### src/rtl/seq_bcd_if.sv
// Request/result bundle for the sequential binary-to-BCD converter.
// Handshake: a request is taken when start=1 is sampled on a rising edge while
// busy=0; requests seen while busy=1 are dropped (no queueing). The result is
// valid on bcd/sign_out in the single cycle where done=1 and is held afterwards.
interface seq_bcd_if #(
    parameter int WIDTH  = 16,
    parameter int DIGITS = 5
);
    logic                  start;
    logic [WIDTH-1:0]      bin;
    logic                  sign_in;
    logic                  busy;
    logic                  done;
    logic [4*DIGITS-1:0]   bcd;
    logic                  sign_out;
    logic                  state_dbg;   // 0 = IDLE, 1 = SHIFT

    modport master (
        output start, bin, sign_in,
        input  busy, done, bcd, sign_out, state_dbg
    );

    modport slave (
        input  start, bin, sign_in,
        output busy, done, bcd, sign_out, state_dbg
    );
endinterface

### src/rtl/seq_bcd_converter.sv
// Sequential binary-to-BCD converter using shift-add-3 (double dabble), one
// input bit per clock. A 16-bit magnitude takes 16 shift cycles after the
// capture edge; bcd/sign_out only change on completion.
module seq_bcd_converter #(
    parameter int WIDTH  = 16,
    parameter int DIGITS = 5
) (
    input  logic      clk,
    input  logic      rst,
    seq_bcd_if.slave  bus
);
    localparam int BCD_W = 4 * DIGITS;
    localparam int CNT_W = $clog2(WIDTH + 1);

    typedef enum logic {
        IDLE  = 1'b0,
        SHIFT = 1'b1
    } state_t;

    state_t              state;
    logic [WIDTH-1:0]    bin_sr;
    logic [BCD_W-1:0]    work;
    logic [CNT_W-1:0]    cnt;
    logic                sign_latch;
    logic                busy_r;
    logic                done_r;
    logic [BCD_W-1:0]    bcd_r;
    logic                sign_out_r;

    logic [BCD_W-1:0]    corr;
    logic [BCD_W-1:0]    shifted;

    // Add 3 to every working digit >= 5, then form the next shifted working value.
    always_comb begin
        corr = work;
        for (int i = 0; i < DIGITS; i++) begin
            if (work[4*i +: 4] >= 4'd5) begin
                corr[4*i +: 4] = work[4*i +: 4] + 4'd3;
            end
        end
        // The top bit of corr is always 0 for a 16-bit input, so dropping it is safe.
        shifted = {corr[BCD_W-2:0], bin_sr[WIDTH-1]};
    end

    // Conversion FSM: capture in IDLE, shift WIDTH times in SHIFT, publish on the last shift.
    always_ff @(posedge clk) begin
        if (rst) begin
            state      <= IDLE;
            bin_sr     <= '0;
            work       <= '0;
            cnt        <= '0;
            sign_latch <= 1'b0;
            busy_r     <= 1'b0;
            done_r     <= 1'b0;
            bcd_r      <= '0;
            sign_out_r <= 1'b0;
        end else begin
            done_r <= 1'b0;
            case (state)
                IDLE: begin
                    if (bus.start) begin
                        bin_sr     <= bus.bin;
                        sign_latch <= bus.sign_in;
                        work       <= '0;
                        cnt        <= '0;
                        busy_r     <= 1'b1;
                        state      <= SHIFT;
                    end
                end
                SHIFT: begin
                    work   <= shifted;
                    bin_sr <= {bin_sr[WIDTH-2:0], 1'b0};
                    cnt    <= cnt + 1'b1;
                    if (cnt == CNT_W'(WIDTH - 1)) begin
                        bcd_r      <= shifted;
                        sign_out_r <= sign_latch;
                        done_r     <= 1'b1;
                        busy_r     <= 1'b0;
                        state      <= IDLE;
                    end
                end
                default: state <= IDLE;
            endcase
        end
    end

    assign bus.busy      = busy_r;
    assign bus.done      = done_r;
    assign bus.bcd       = bcd_r;
    assign bus.sign_out  = sign_out_r;
    assign bus.state_dbg = logic'(state);

endmodule

### src/flat_wrapper.sv
// flat-port wrapper written by rule: the top's interface ports become plain ports
module seq_bcd_converter_flat 
#(
    parameter int WIDTH  = 16,
    parameter int DIGITS = 5
)
  (clk, rst, bus_start, bus_bin, bus_sign_in, bus_busy, bus_done, bus_bcd, bus_sign_out, bus_state_dbg);
  seq_bcd_if #(.WIDTH(WIDTH), .DIGITS(DIGITS)) bus_i ();
  input  logic clk;
  input  logic rst;
  input wire logic [$bits(bus_i.start)-1:0] bus_start;
  input wire logic [$bits(bus_i.bin)-1:0] bus_bin;
  input wire logic [$bits(bus_i.sign_in)-1:0] bus_sign_in;
  output wire logic [$bits(bus_i.busy)-1:0] bus_busy;
  output wire logic [$bits(bus_i.done)-1:0] bus_done;
  output wire logic [$bits(bus_i.bcd)-1:0] bus_bcd;
  output wire logic [$bits(bus_i.sign_out)-1:0] bus_sign_out;
  output wire logic [$bits(bus_i.state_dbg)-1:0] bus_state_dbg;
  assign bus_i.start = bus_start;
  assign bus_i.bin = bus_bin;
  assign bus_i.sign_in = bus_sign_in;
  assign bus_busy = bus_i.busy;
  assign bus_done = bus_i.done;
  assign bus_bcd = bus_i.bcd;
  assign bus_sign_out = bus_i.sign_out;
  assign bus_state_dbg = bus_i.state_dbg;
  seq_bcd_converter #(.WIDTH(WIDTH), .DIGITS(DIGITS)) u_core (.clk(clk), .rst(rst), .bus(bus_i));
endmodule
### config.mk
export PLATFORM = ihp-sg13g2
export DESIGN_NAME = seq_bcd_converter_flat
export DESIGN_NICKNAME = d
export VERILOG_FILES = /design/src/rtl/seq_bcd_if.sv /design/src/rtl/seq_bcd_converter.sv /design/src/flat_wrapper.sv
export SDC_FILE = /design/constraint.sdc
export NUM_CORES = 1
export LEC_CHECK = 0
export BUFFER_PORTS_ARGS = -buffer_cell sg13g2_buf_2
export CAP_MARGIN = 25
export CORE_AREA = 20 20 111 150
export DETAILED_ROUTE_END_ITERATION = 8
export DIE_AREA = 0 0 131 170
export GPL_TIMING_DRIVEN = 0
export PLACE_DENSITY_LB_ADDON = 0.12
export SYNTH_ARGS = -nofsm -noshare
export SYNTH_HDL_FRONTEND = slang
export SYNTH_SLANG_ARGS = --single-unit
### constraint.sdc
create_clock -name clk -period 0.9 [get_ports clk]
set_input_delay 0.045 -clock clk [delete_from_list [all_inputs] [get_ports clk]]
set_output_delay 0.045 -clock clk [all_outputs]
set_load 0.01 [all_outputs]
==> results of run 1 <==
[layout by cell type, fill, tap and decap left out]
cell and count:
nand2_2 2, buf_1 32, dfrbpq_1 62, o21ai_1 29, xnor2_1 5, inv_1 28
nor2_2 7, buf_4 4, nor3_2 10, nand3b_1 3, mux2_1 16, or2_1 5
nor2b_1 3, nand2_1 57, nand2b_1 6, a21oi_2 5, dfrbpq_2 4, buf_2 49
nand4_1 2, nor3_1 20, nor2_1 23, inv_4 1, buf_16 4, buf_8 29
and2_1 4, dlygate4sd3_1 15, a22oi_1 10, tiehi 66, a21oi_1 43, nand3_1 4
[cell families after synthesis]
family | Yosys count | synth area share (%)
other cells | 1 | 0.1243
mux | 16 | 4.972
flops | 66 | 55.38
compound gates | 87 | 13.82
simple gates | 146 | 20.42
buf+inv | 35 | 4.040
xor+xnor | 5 | 1.243
[how the worst max path moves through the flow]
stage                                    startpoint                              end  slack (ps)  cells after the start
floorplan                u_core.cnt[0]$_SDFFE_PP0P_  u_core.bus.bcd[11]$_SDFFE_PP0P_         -70                      5
global placement         u_core.cnt[1]$_SDFFE_PP0P_  u_core.bus.bcd[17]$_SDFFE_PP0P_        -390                      5
detailed placement       u_core.cnt[1]$_SDFFE_PP0P_  u_core.bus.bcd[17]$_SDFFE_PP0P_        -570                      6
CTS                 u_core.bus.state_dbg$_SDFF_PP0_  u_core.bus.bcd[17]$_SDFFE_PP0P_        -150                      8
global route             u_core.cnt[1]$_SDFFE_PP0P_   u_core.bus.bcd[3]$_SDFFE_PP0P_        -270                      6
finish                   u_core.cnt[1]$_SDFFE_PP0P_   u_core.bus.bcd[3]$_SDFFE_PP0P_        -230                      6
[area by class of cell]
| class | instances | share of cell area [%] |
|---|---|---|
| inverter | 15 | 1.061 |
| clock inverter | 14 | 0.9284 |
| clock buffer | 17 | 4.775 |
| timing repair buffer | 100 | 15.25 |
| buffer | 16 | 2.454 |
| tie | 66 | 5.836 |
| sequential | 66 | 39.48 |
| multi-input combinational | 254 | 30.22 |
[cell usage after synthesis, drive strengths merged (2+ instances only)]
| library cell | number | share of area [%] |
|---|---|---|
| dfrbpq | 66 | 55 |
| buf | 20 | 2.6 |
| nand2 | 59 | 7.3 |
| xnor2 | 5 | 1.2 |
| nand3 | 4 | 0.62 |
| a22oi | 10 | 1.9 |
| or2 | 5 | 0.78 |
| nand4 | 2 | 0.37 |
| nor3 | 30 | 4.9 |
| and2 | 4 | 0.62 |
| inv | 15 | 1.4 |
| a21oi | 48 | 7.5 |
| nor2 | 30 | 3.7 |
| nand3b | 3 | 0.65 |
| mux2 | 16 | 5.0 |
| nor2b | 3 | 0.47 |
| nand2b | 6 | 0.93 |
| o21ai | 29 | 4.5 |
[report_power, final]
part / switching [µW] / internal, µW
Clock: 887 / 1390
Sequential: 20.0 / 4040
Combinational: 204 / 189
[registers in the layout (all words and copies together) (netlist names)]
| signal | count |
|---|---|
| u_core.work | 20 |
| u_core.sign_latch | 1 |
| u_core.bus.busy | 1 |
| u_core.cnt | 5 |
| u_core.bin_sr | 16 |
| u_core.bus.done | 1 |
| u_core.bus.bcd | 20 |
| u_core.bus.state_dbg | 1 |
| u_core.bus.sign_out | 1 |
[worst min-delay path: cells and delay by family]
kind / cells / cell delay (ps)
AOI/OAI and AO/OA: 1 / 60
buffers and inverters: 1 / 60
muxes: 1 / 110
and+or+nand+nor: 1 / 40
[what timing repair did]
item / in CTS / in global routing
endpoints found under the setup margin: 60 / 60
pin swaps: 16 / 8
resized for setup: 73 / 9
hold endpoints to repair: 15 / 0
hold buffers: 15 / 0
setup buffers: 20 / 8
[per-layer routing]
| layer | share of wire (%) | track usage [%] | vias to the layer above | wire (µm) |
|---|---|---|---|---|
| Metal5 | 0 | 0 | - | 0 |
| Metal4 | 4.1 | 0.8137 | 0 | 523 |
| Metal3 | 37 | 10.46 | 64 | 4726 |
| Metal2 | 59 | 23.58 | 1331 | 7558 |
| Metal1 | - | - | 1573 | - |
[stage by stage]
stage	std cells	cell area, µm²	power, µW
finish	548	8208	6721
global route	548	8208	6922
CTS	547	8210	6732
detailed placement	483	6864	4381
global placement	462	6711	4351
floorplan	421	6340	4268
==> key figures, run 1 <==
Status
  – Run status: finished with violations
  – Violations in the final reports: max-fanout violations, negative setup slack

STA
  – Count of endpoints failing hold in the final timing report: 0
  – Final WS setup: -228.0 ps
  – Pins over their fanout limit: 1
  – Max-slew violation count: 0
  – Final TNS setup: -4356 ps
  – Part of the cycle the worst path needs: 125.3%
  – Max_slew headroom: about nine tenths
  – Fin crit period: 1128 ps
  – Max Fclk: roughly 900 MHz
  – Layout Skew: 3.374 ps
  – Setup violations, final: 28
  – Fin Hold WS: around 16 ps
  – Worst-margin pin slew: between 200 and 250 ps
  – RSZ-0062 raised after global routing: yes

Finish
  – Fill cell instance count of the final layout: a little over 500
  – Multi-input logic area: about 0.0025 mm²
  – Area overhead of the layout relative to synthesis: 40.58%
  – Final core utilization: between 70% and 80%
  – Number of nets at the end of the flow: 556
  – Number of diodes added for antenna fixing: 0
  – Flip-flop and latch area: ~0.0032 mm²
  – Share of cells above drive strength 1: a little over a fifth

Route
  – Average wire length per cell after detail routing: 23.37 µm
  – Final wirelength: 12.81 mm
  – Via Count: around 3000
  – Remaining DRCs: 0
  – Iteration count of the initial detailed-routing pass: 4
  – Detail-routed via count per cell: 5.416
  – Iter 0 DRT Violations: 170
  – Antenna Nets Post-Route: 0

Worst setup path
  – Reg2reg setup slack: -230 ps
  – Worst Path Class, Setup: flop to flop
  – Data required, critical path: 1110 ps
  – Crit path DAT: ~1300 ps
  – Endpoint of the most critical register-to-register path: u_core.bus.bcd[3]$_SDFFE_PP0P_
  – Worst-path maximum fanout: 4
  – Worst path cell trace: nand4_1, buf_1, nand3b_1, buf_4, nor3_1, nor3_2
  – Category of cells accounting for the largest share of critical-path delay: simple AND/OR/NAND/NOR gates
  – Critical path capture point type: flop
  – Worst Setup Start Kind: flop
  – FF-to-FF path depth: 6
  – Crit-path slowest cell: dfrbpq_2
  – R2r startpoint: u_core.cnt[1]$_SDFFE_PP0P_
  – Buffering stage count on the worst path with inverters included: 2
  – Worst stage delay on the critical path: 200 ps

CTS
  – Number of H-tree levels: 4
  – Clock-pin slew on the worst setup and hold paths: around 30 ps
  – CTS tree: built
  – CTS Buffer Depth: 2
  – Number of buffers created by CTS: 17
  – Clock tree root buffer cell: buf_4
  – Clock Sinks: 66
  – Clock latency on the worst-skew pair: between 300 and 400 ps

Pwr
  – Leakage: ~0.25 µW
  – Peak supply drop: a little over 10000 µV
  – Pwr dens: between 800 and 900 mW/mm²

Floorplan
  – Well Taps: 0
  – Core Rows: 33
  – Die area: around 0.022 mm²
  – Initial cell density of the core: between 50% and 60%
  – Core area: 0.01132 mm²
  – Floorplan die width: ~130 µm
  – Total I/O pin count: 44
  – Y dimension of the die: roughly 170 µm

Global route
  – GRT Residual Overflow: 0
  – Wire length of the first global-routing pass: 20.13 mm
  – Via count of the first global-routing pass: 3038
  – GR Util All Layers: 8.218%
  – Initial antenna violation count: 0
  – Pin count of the biggest net entering global routing: 17

Hold path
  – Hold path depth: 4
  – Hold endpoint: u_core.bin_sr[12]$_SDFFE_PP0P_
  – Path category of the worst min-delay check: input pin to flop
  – Source of the worst hold timing path: bus_bin[12]

Logic synthesis
  – Primary flip-flop cell chosen by synthesis mapping: dfrbpq_1
  – Part of the Yosys area used for sequential elements: between 50% and 60%
  – Distinct cell type count after synthesis: 21
  – Synthesized netlist cell count: 356
  – Post-Syn Area: 0.005839 mm²
  – Flip-flop and latch count after synthesis: 66
  – Synth Area per Inst: 16.40 µm²
  – Number of warning messages in the yosys log: 1

Placed design
  – Post-place setup slack: -565.1 ps
  – DP HPWL: 9.076 mm
  – Port Buffer Count: between 40 and 50
  – Final RePlAce weighted congestion: 0.4882

Run
  – Maximum Capacitance Violations: 0
Power figures use the tool's default switching activity.
==> run 2, diff against run 1 <==
--- a/config.mk
+++ b/config.mk
@@ -5,13 +5,15 @@
 export SDC_FILE = /design/constraint.sdc
 export NUM_CORES = 1
 export LEC_CHECK = 0
+export ABC_AREA = 1
 export BUFFER_PORTS_ARGS = -buffer_cell sg13g2_buf_2
 export CAP_MARGIN = 25
-export CORE_AREA = 20 20 111 150
+export CORE_AREA = 20 20 111 149
 export DETAILED_ROUTE_END_ITERATION = 8
-export DIE_AREA = 0 0 131 170
+export DIE_AREA = 0 0 131 169
 export GPL_TIMING_DRIVEN = 0
-export PLACE_DENSITY_LB_ADDON = 0.12
+export HOLD_SLACK_MARGIN = 0.1
+export PLACE_DENSITY = 0.75
 export SYNTH_ARGS = -nofsm -noshare
 export SYNTH_HDL_FRONTEND = slang
 export SYNTH_SLANG_ARGS = --single-unit
==> key figures, run 2 <==
CTS
  – Clock-pin slew on the worst setup and hold paths: 40 ps (about the same)
  – Clock Sinks: 66 (unchanged)
  – Number of H-tree levels: 4 (unchanged)
  – Clock latency on the worst-skew pair: 340 ps (about the same)
  – Number of buffers created by CTS: 17 (unchanged)
  – CTS Buffer Depth: 2 (unchanged)
  – CTS tree: built
  – Clock tree root buffer cell: buf_4

STA
  – Fin crit period: 1186 ps (+57.84 ps)
  – RSZ-0062 raised after global routing: yes
  – Layout Skew: 12.52 ps (+9.147 ps)
  – Setup violations, final: 66 (+140%)
  – Count of endpoints failing hold in the final timing report: 0 (unchanged)
  – Worst-margin pin slew: 188.8 ps (-50.16 ps)
  – Part of the cycle the worst path needs: 131.8% (+6.4 points)
  – Fin Hold WS: 123.4 ps (+107.3 ps)
  – Max_slew headroom: 92.47% (+2.0 points)
  – Max-slew violation count: 0 (unchanged)
  – Pins over their fanout limit: 1 (unchanged)
  – Final WS setup: -285.8 ps (-57.84 ps)
  – Max Fclk: 843.3 MHz (-4.9%)

Global route
  – GRT Residual Overflow: 0 (unchanged)
  – GR Util All Layers: 8.362% (+0.14 points)
  – Wire length of the first global-routing pass: 20.61 mm (+2.4%)
  – Pin count of the biggest net entering global routing: 17 (unchanged)
  – Initial antenna violation count: 0 (unchanged)
  – Via count of the first global-routing pass: 3117 (+2.6%)

Floorplan
  – Initial cell density of the core: 50.15% (-1.4 points)
  – Well Taps: 0 (unchanged)
  – Core area: 0.01132 mm² (unchanged)
  – Core Rows: 33 (unchanged)
  – Floorplan die width: 131 µm (unchanged)
  – Die area: 0.02214 mm² (-0.59%)
  – Total I/O pin count: 44 (unchanged)
  – Y dimension of the die: 169 µm (-0.59%)

Hold path
  – Hold path depth: 6 (+2)
  – Hold endpoint: u_core.bin_sr[3]$_SDFFE_PP0P_
  – Path category of the worst min-delay check: input pin to flop
  – Source of the worst hold timing path: bus_start

Finish
  – Number of diodes added for antenna fixing: 0 (unchanged)
  – Area overhead of the layout relative to synthesis: 53.39%
  – Share of cells above drive strength 1: 33.10% (+12 points)
  – Number of nets at the end of the flow: 579 (+4.1%)
  – Top library cells by usage in the layout, fill and taps aside: tiehi (66), dfrbpq_1 (64), buf_2 (58), inv_1 (51), nand2_2 (49)
  – Most common library cell in the layout ignoring fill and taps: tiehi
  – Fill cell instance count of the final layout: 446 (-14%)

Worst setup path
  – Worst Path Class, Setup: flop to flop
  – Data required, critical path: 1110 ps (about the same)
  – FF-to-FF path depth: 10 (+4)
  – Reg2reg setup slack: -290 ps (-60 ps)
  – Critical path capture point type: flop
  – Worst Setup Start Kind: flop
  – Endpoint of the most critical register-to-register path: u_core.cnt[4]$_SDFFE_PP0P_
  – Crit path DAT: 1390 ps (+50 ps)
  – Worst-path maximum fanout: 8 (+4)
  – R2r startpoint: u_core.bus.state_dbg$_SDFF_PP0_

Logic synthesis
  – Biggest area contributors in the synthesized netlist: dfrbpq_1 (57%), nand2_1 (9.3%), a21oi_1 (4.6%)
  – Ranking of synthesized cells by instance count: nand2_1 (73), dfrbpq_1 (66), inv_1 (40), a21oi_1 (29), nor2_1 (24)
  – Post-Syn Area: 0.005675 mm² (-2.8%)
  – Part of the Yosys area used for sequential elements: 56.97% (+1.6 points)
  – Primary flip-flop cell chosen by synthesis mapping: dfrbpq_1
  – Synthesized netlist cell count: 352 (-1.1%)
  – Distinct cell type count after synthesis: 22 (+4.8%)
  – Number of warning messages in the yosys log: 1 (unchanged)
  – Synth Area per Inst: 16.12 µm² (-1.7%)
  – Cell with the most instances after synthesis: nand2_1
  – Flip-flop and latch count after synthesis: 66 (unchanged)
  – Share of the synthesized area in the top cell type: 56.97% (+1.6 points)
  – Cell type with the largest total area after synthesis: dfrbpq_1

Pwr
  – Post-route total power: 6878 µW (+2.3%)
  – Peak supply drop: 8044 µV (-21%)
  – Pwr dens: 790.1 mW/mm² (-3.5%)
  – Leakage: 0.2458 µW (-2.3%)

Placed design
  – Port Buffer Count: 43 (+4.9%)
  – DP HPWL: 7.756 mm (-15%)
  – Final RePlAce weighted congestion: 0.5030 (+3.0%)

Route
  – Average wire length per cell after detail routing: 23.02 µm (-1.5%)
  – Uppermost metal layer occupied by signal nets: Metal4
  – Sum of Metal3 wire segment lengths after detailed routing: 4.722 mm (about the same)
  – Detail-routed via count per cell: 5.326 (-1.7%)
  – Iter 0 DRT Violations: 168 (-1.2%)
  – Wire length on Metal4: 853 µm (+63%)
  – Iteration count of the initial detailed-routing pass: 4 (unchanged)
  – Via Count: 3041 (+2.5%)
  – Remaining DRCs: 0 (unchanged)
  – Final wirelength: 13.14 mm (+2.6%)
  – Antenna Nets Post-Route: 0 (unchanged)
  – Metal2 Routed Length: 7.568 mm (+0.13%)

Status
  – Run status: finished with violations
  – Violations in the final reports: max-fanout violations, negative setup slack

Run
  – Maximum Capacitance Violations: 0 (unchanged)
run 2: worst max-delay path, stage by stage, from the launching register on:
cell	delay (ps)
dfrbpq_2	200
buf_1	90
buf_8	80
buf_2	80
buf_8	80
nor2b_2	40
buf_2	90
buf_8	90
nor2_2	110
nand3_1	130
o21ai_1	70
run 2: per-stage QoR:
step | area (µm²) | setup TNS, ps | setup slack, ps | cells | util, %
after floorplan | 6154 | -2701 | -132.2 | 417 | -
after global placement | 6545 | -9352 | -253.2 | 460 | 57.83
after detailed placement | 6675 | -21320 | -579.5 | 478 | 58.99
after CTS | 8597 | -9949 | -214.2 | 567 | 75.97
after global routing | 8705 | -18990 | -353.2 | 571 | 76.93
final | 8705 | -14560 | -285.8 | 571 | 76.93
run 2: logic make-up after synthesis:
kind of cell / Yosys count / synth area share (%)
and+or+nand+nor: 146 / 21.10
DFF: 66 / 56.97
buffers and inverters: 59 / 6.906
AOI/OAI and AO/OA: 71 / 12.59
xor gates and xnor gates: 9 / 2.302
other: 1 / 0.1279
run 2: final cells by class:
class	count	area, µm²	share of cell area [%]
timing repair buffer	124	1702	19.55
clock buffer	17	391.9	4.502
buffer	17	303.0	3.481
tie	66	479.0	5.502
clock inverter	14	76.20	0.8754
inverter	41	230.4	2.647
sequential	66	3237	37.18
multi-input combinational	226	2286	26.26
run 2: worst max path at each step:
stage / from / endpoint / depth (start not counted)
2_1_floorplan: u_core.bus.state_dbg$_SDFF_PP0_ / u_core.bus.bcd[1]$_SDFFE_PP0P_ / 9
3_3_place_gp: u_core.bus.state_dbg$_SDFF_PP0_ / u_core.bus.bcd[3]$_SDFFE_PP0P_ / 9
3_5_place_dp: u_core.bus.state_dbg$_SDFF_PP0_ / u_core.bus.bcd[3]$_SDFFE_PP0P_ / 10
4_1_cts: u_core.bus.state_dbg$_SDFF_PP0_ / u_core.bus.bcd[3]$_SDFFE_PP0P_ / 10
5_1_grt: u_core.bus.state_dbg$_SDFF_PP0_ / u_core.bus.bcd[17]$_SDFFE_PP0P_ / 11
6_report: u_core.bus.state_dbg$_SDFF_PP0_ / u_core.cnt[4]$_SDFFE_PP0P_ / 10
run 2: timing repair:
action	CTS	global route
hold buffers	19	0
gates resized for setup	131	21
setup buffers	41	7
endpoints found under the hold margin	28	0
pin swaps	29	5
setup endpoints to repair	66	66
run 2: power breakdown:
part	internal (µW)	switching, µW	total, µW
logic	303	243	546
clock network	1380	890	2270
registers	4030	24.0	4060
run 2: metal layers:
| layer | global-route usage, % | up-vias |
|---|---|---|
| Metal1 | - | 1552 |
| Metal2 | 24.11 | 1367 |
| Metal3 | 10.72 | 122 |
| Metal4 | 0.5567 | 0 |
| Metal5 | 0 | - |
==> run 3, diff against run 2 <==
--- a/config.mk
+++ b/config.mk
@@ -8,12 +8,12 @@
 export ABC_AREA = 1
 export BUFFER_PORTS_ARGS = -buffer_cell sg13g2_buf_2
 export CAP_MARGIN = 25
-export CORE_AREA = 20 20 111 149
+export CORE_AREA = 20 20 117 159
 export DETAILED_ROUTE_END_ITERATION = 8
-export DIE_AREA = 0 0 131 169
+export DIE_AREA = 0 0 137 179
 export GPL_TIMING_DRIVEN = 0
 export HOLD_SLACK_MARGIN = 0.1
-export PLACE_DENSITY = 0.75
+export PLACE_DENSITY = 0.67
 export SYNTH_ARGS = -nofsm -noshare
 export SYNTH_HDL_FRONTEND = slang
 export SYNTH_SLANG_ARGS = --single-unit
==> key figures, run 3 (same netlist as run 2, synthesis figures left out) <==
Placed design
  – Final RePlAce weighted congestion: 0.5118 (+1.7%)
  – Port Buffer Count: 43 (unchanged)
  – DP HPWL: 7.936 mm (+2.3%)
  – Post-placement cell count: 478 (unchanged)

STA
  – Final WS setup: -244.6 ps (+41.23 ps)
  – Part of the cycle the worst path needs: 127.2% (-4.6 points)
  – Layout Skew: 4.901 ps (-7.620 ps)
  – Worst-margin pin slew: 198.0 ps (+9.224 ps)
  – Max Fclk: 873.7 MHz (+3.6%)
  – Max-slew violation count: 0 (unchanged)
  – Setup violations, final: 66 (unchanged)
  – RSZ-0062 raised after global routing: yes
  – Final TNS setup: -10410 ps (+4142 ps)
  – Fin crit period: 1145 ps (-41.23 ps)
  – Max_slew headroom: 92.10% (-0.37 points)
  – Count of endpoints failing hold in the final timing report: 0 (unchanged)
  – Pins over their fanout limit: 1 (unchanged)
  – Fin Hold WS: 141.4 ps (+17.99 ps)

Floorplan
  – Total I/O pin count: 44 (unchanged)
  – Floorplan die width: 137 µm (+4.6%)
  – Well Taps: 0 (unchanged)
  – Core area: 0.01313 mm² (+16%)
  – Die area: 0.02452 mm² (+11%)
  – Core Rows: 36 (+9.1%)
  – Initial cell density of the core: 43.23% (-6.9 points)
  – Y dimension of the die: 179 µm (+5.9%)

CTS
  – Clock Sinks: 66 (unchanged)
  – Clock latency on the worst-skew pair: 340 ps (about the same)
  – Clock-pin slew on the worst setup and hold paths: 30 ps (about the same)
  – Clock tree root buffer cell: buf_4
  – CTS tree: built
  – Number of buffers created by CTS: 17 (unchanged)
  – CTS Buffer Depth: 2 (unchanged)
  – Number of H-tree levels: 4 (unchanged)

Route
  – Iter 0 DRT Violations: 122 (-27%)
  – Detail-routed via count per cell: 5.076 (-4.7%)
  – Remaining DRCs: 0 (unchanged)
  – Via Count: 2807 (-7.7%)
  – Average wire length per cell after detail routing: 20.76 µm (-9.8%)
  – Iteration count of the initial detailed-routing pass: 4 (unchanged)
  – Final wirelength: 11.48 mm (-13%)
  – Antenna Nets Post-Route: 0 (unchanged)

Global route
  – GR Util All Layers: 6.510% (-1.9 points)
  – Initial antenna violation count: 0 (unchanged)
  – GRT Residual Overflow: 0 (unchanged)
  – Wire length of the first global-routing pass: 17.37 mm (-16%)
  – Via count of the first global-routing pass: 2774 (-11%)
  – Pin count of the biggest net entering global routing: 17 (unchanged)

Pwr
  – Pwr dens: 816.3 mW/mm² (+3.3%)
  – Leakage: 0.3620 µW (+47%)
  – Peak supply drop: 4853 µV (-40%)

Finish
  – Most common library cell in the layout ignoring fill and taps: tiehi
  – Top library cells by usage in the layout, fill and taps aside: tiehi (66), dfrbpq_1 (64), nand2_1 (55), buf_2 (53), inv_1 (51)
  – Share of cells above drive strength 1: 29.84% (-3.3 points)
  – Fill cell instance count of the final layout: 668 (+50%)
  – Number of nets at the end of the flow: 561 (-3.1%)
  – Cell Count, Final, Fillers Out: 553 (-3.2%)
  – Number of diodes added for antenna fixing: 0 (unchanged)
  – Area overhead of the layout relative to synthesis: 46.10%

Worst setup path
  – Endpoint of the most critical register-to-register path: u_core.bus.bcd[4]$_SDFFE_PP0P_
  – Reg2reg setup slack: -240 ps (+40 ps)
  – Worst Setup Start Kind: flop
  – R2r startpoint: u_core.bus.state_dbg$_SDFF_PP0_
  – Worst-path maximum fanout: 8 (unchanged)
  – FF-to-FF path depth: 11 (+1)
  – Data required, critical path: 1100 ps (about the same)
  – Crit path DAT: 1350 ps (-40 ps)
  – Critical path capture point type: flop
  – Worst Path Class, Setup: flop to flop

Hold path
  – Source of the worst hold timing path: bus_start
  – Hold endpoint: u_core.bin_sr[0]$_SDFFE_PP0P_
  – Hold path depth: 6 (unchanged)
  – Path category of the worst min-delay check: input pin to flop

Status
  – Run status: finished with violations
  – Violations in the final reports: max-fanout violations, negative setup slack

Run
  – Maximum Capacitance Violations: 0 (unchanged)
-- run 3: per-layer routing --
| metal | vias up | GRT usage, % | wire length [µm] |
|---|---|---|---|
| Metal1 | 1519 | - | - |
| Metal2 | 1237 | 18.44 | 6898 |
| Metal3 | 51 | 8.718 | 4296 |
| Metal4 | 0 | 0.3937 | 286 |
| Metal5 | - | 0 | 0 |
-- run 3: worst max-delay path: stages (launching register included) --
cell and delay, ps:
dfrbpq_2 190, nand2_2 50, inv_2 40, nand2_2 50, nor2b_2 70, nand3b_1 100, buf_4 100, nor2_2 130
buf_8 120, buf_16 80, nand2_2 40, o21ai_1 40
-- run 3: power breakdown --
part | total [µW] | internal, µW | switching, µW
registers | 4050 | 4030 | 18.3
logic | 447 | 238 | 209
clock network | 2270 | 1390 | 883
total | 6770 | 5660 | 1110
-- run 3: layout make-up --
type / instances / area (µm²) / area share (%)
buffer: 18 / 283.0 / 3.414
clock buffer: 17 / 391.9 / 4.726
clock inverter: 14 / 76.20 / 0.9190
inverter: 41 / 230.4 / 2.779
multi-input combinational: 226 / 2208 / 26.63
sequential: 66 / 3237 / 39.04
tie: 66 / 479.0 / 5.777
timing repair buffer: 105 / 1386 / 16.72
-- run 3: timing repair --
action | in CTS | in global routing
hold buffers | 18 | 0
resized for setup | 64 | 54
gates cloned | 0 | 0
endpoints found under the hold margin | 29 | 0
setup buffers | 16 | 12
pin swaps | 2 | 17
setup endpoints to repair | 66 | 66
-- run 3: metrics by stage --
| step | total power, µW | utilization (%) | setup WS, ps | area (µm²) |
|---|---|---|---|---|
| 6_report | 6769 | 63.16 | -244.6 | 8292 |
| 5_1_grt | 6954 | 63.16 | -307.4 | 8292 |
| 4_1_cts | 6724 | 60.41 | -247.9 | 7931 |
| 3_5_place_dp | 4335 | 50.84 | -550.6 | 6675 |
| 3_3_place_gp | 4309 | 49.85 | -247.6 | 6545 |
| 2_1_floorplan | 4226 | - | -132.2 | 6154 |
-- run 3: worst max path at each step --
| stage | from | to | slack [ps] | depth (start not counted) |
|---|---|---|---|---|
| finish | u_core.bus.state_dbg$_SDFF_PP0_ | u_core.bus.bcd[4]$_SDFFE_PP0P_ | -240 | 11 |
| detailed placement | u_core.bus.state_dbg$_SDFF_PP0_ | u_core.bus.bcd[19]$_SDFFE_PP0P_ | -550 | 10 |
| floorplan | u_core.bus.state_dbg$_SDFF_PP0_ | u_core.bus.bcd[1]$_SDFFE_PP0P_ | -130 | 9 |
| CTS | u_core.cnt[0]$_SDFFE_PP0P_ | u_core.bus.bcd[4]$_SDFFE_PP0P_ | -250 | 10 |
| global route | u_core.cnt[0]$_SDFFE_PP0P_ | u_core.bus.bcd[6]$_SDFFE_PP0P_ | -310 | 11 |
| global placement | u_core.bus.state_dbg$_SDFF_PP0_ | u_core.bus.bcd[3]$_SDFFE_PP0P_ | -250 | 9 |
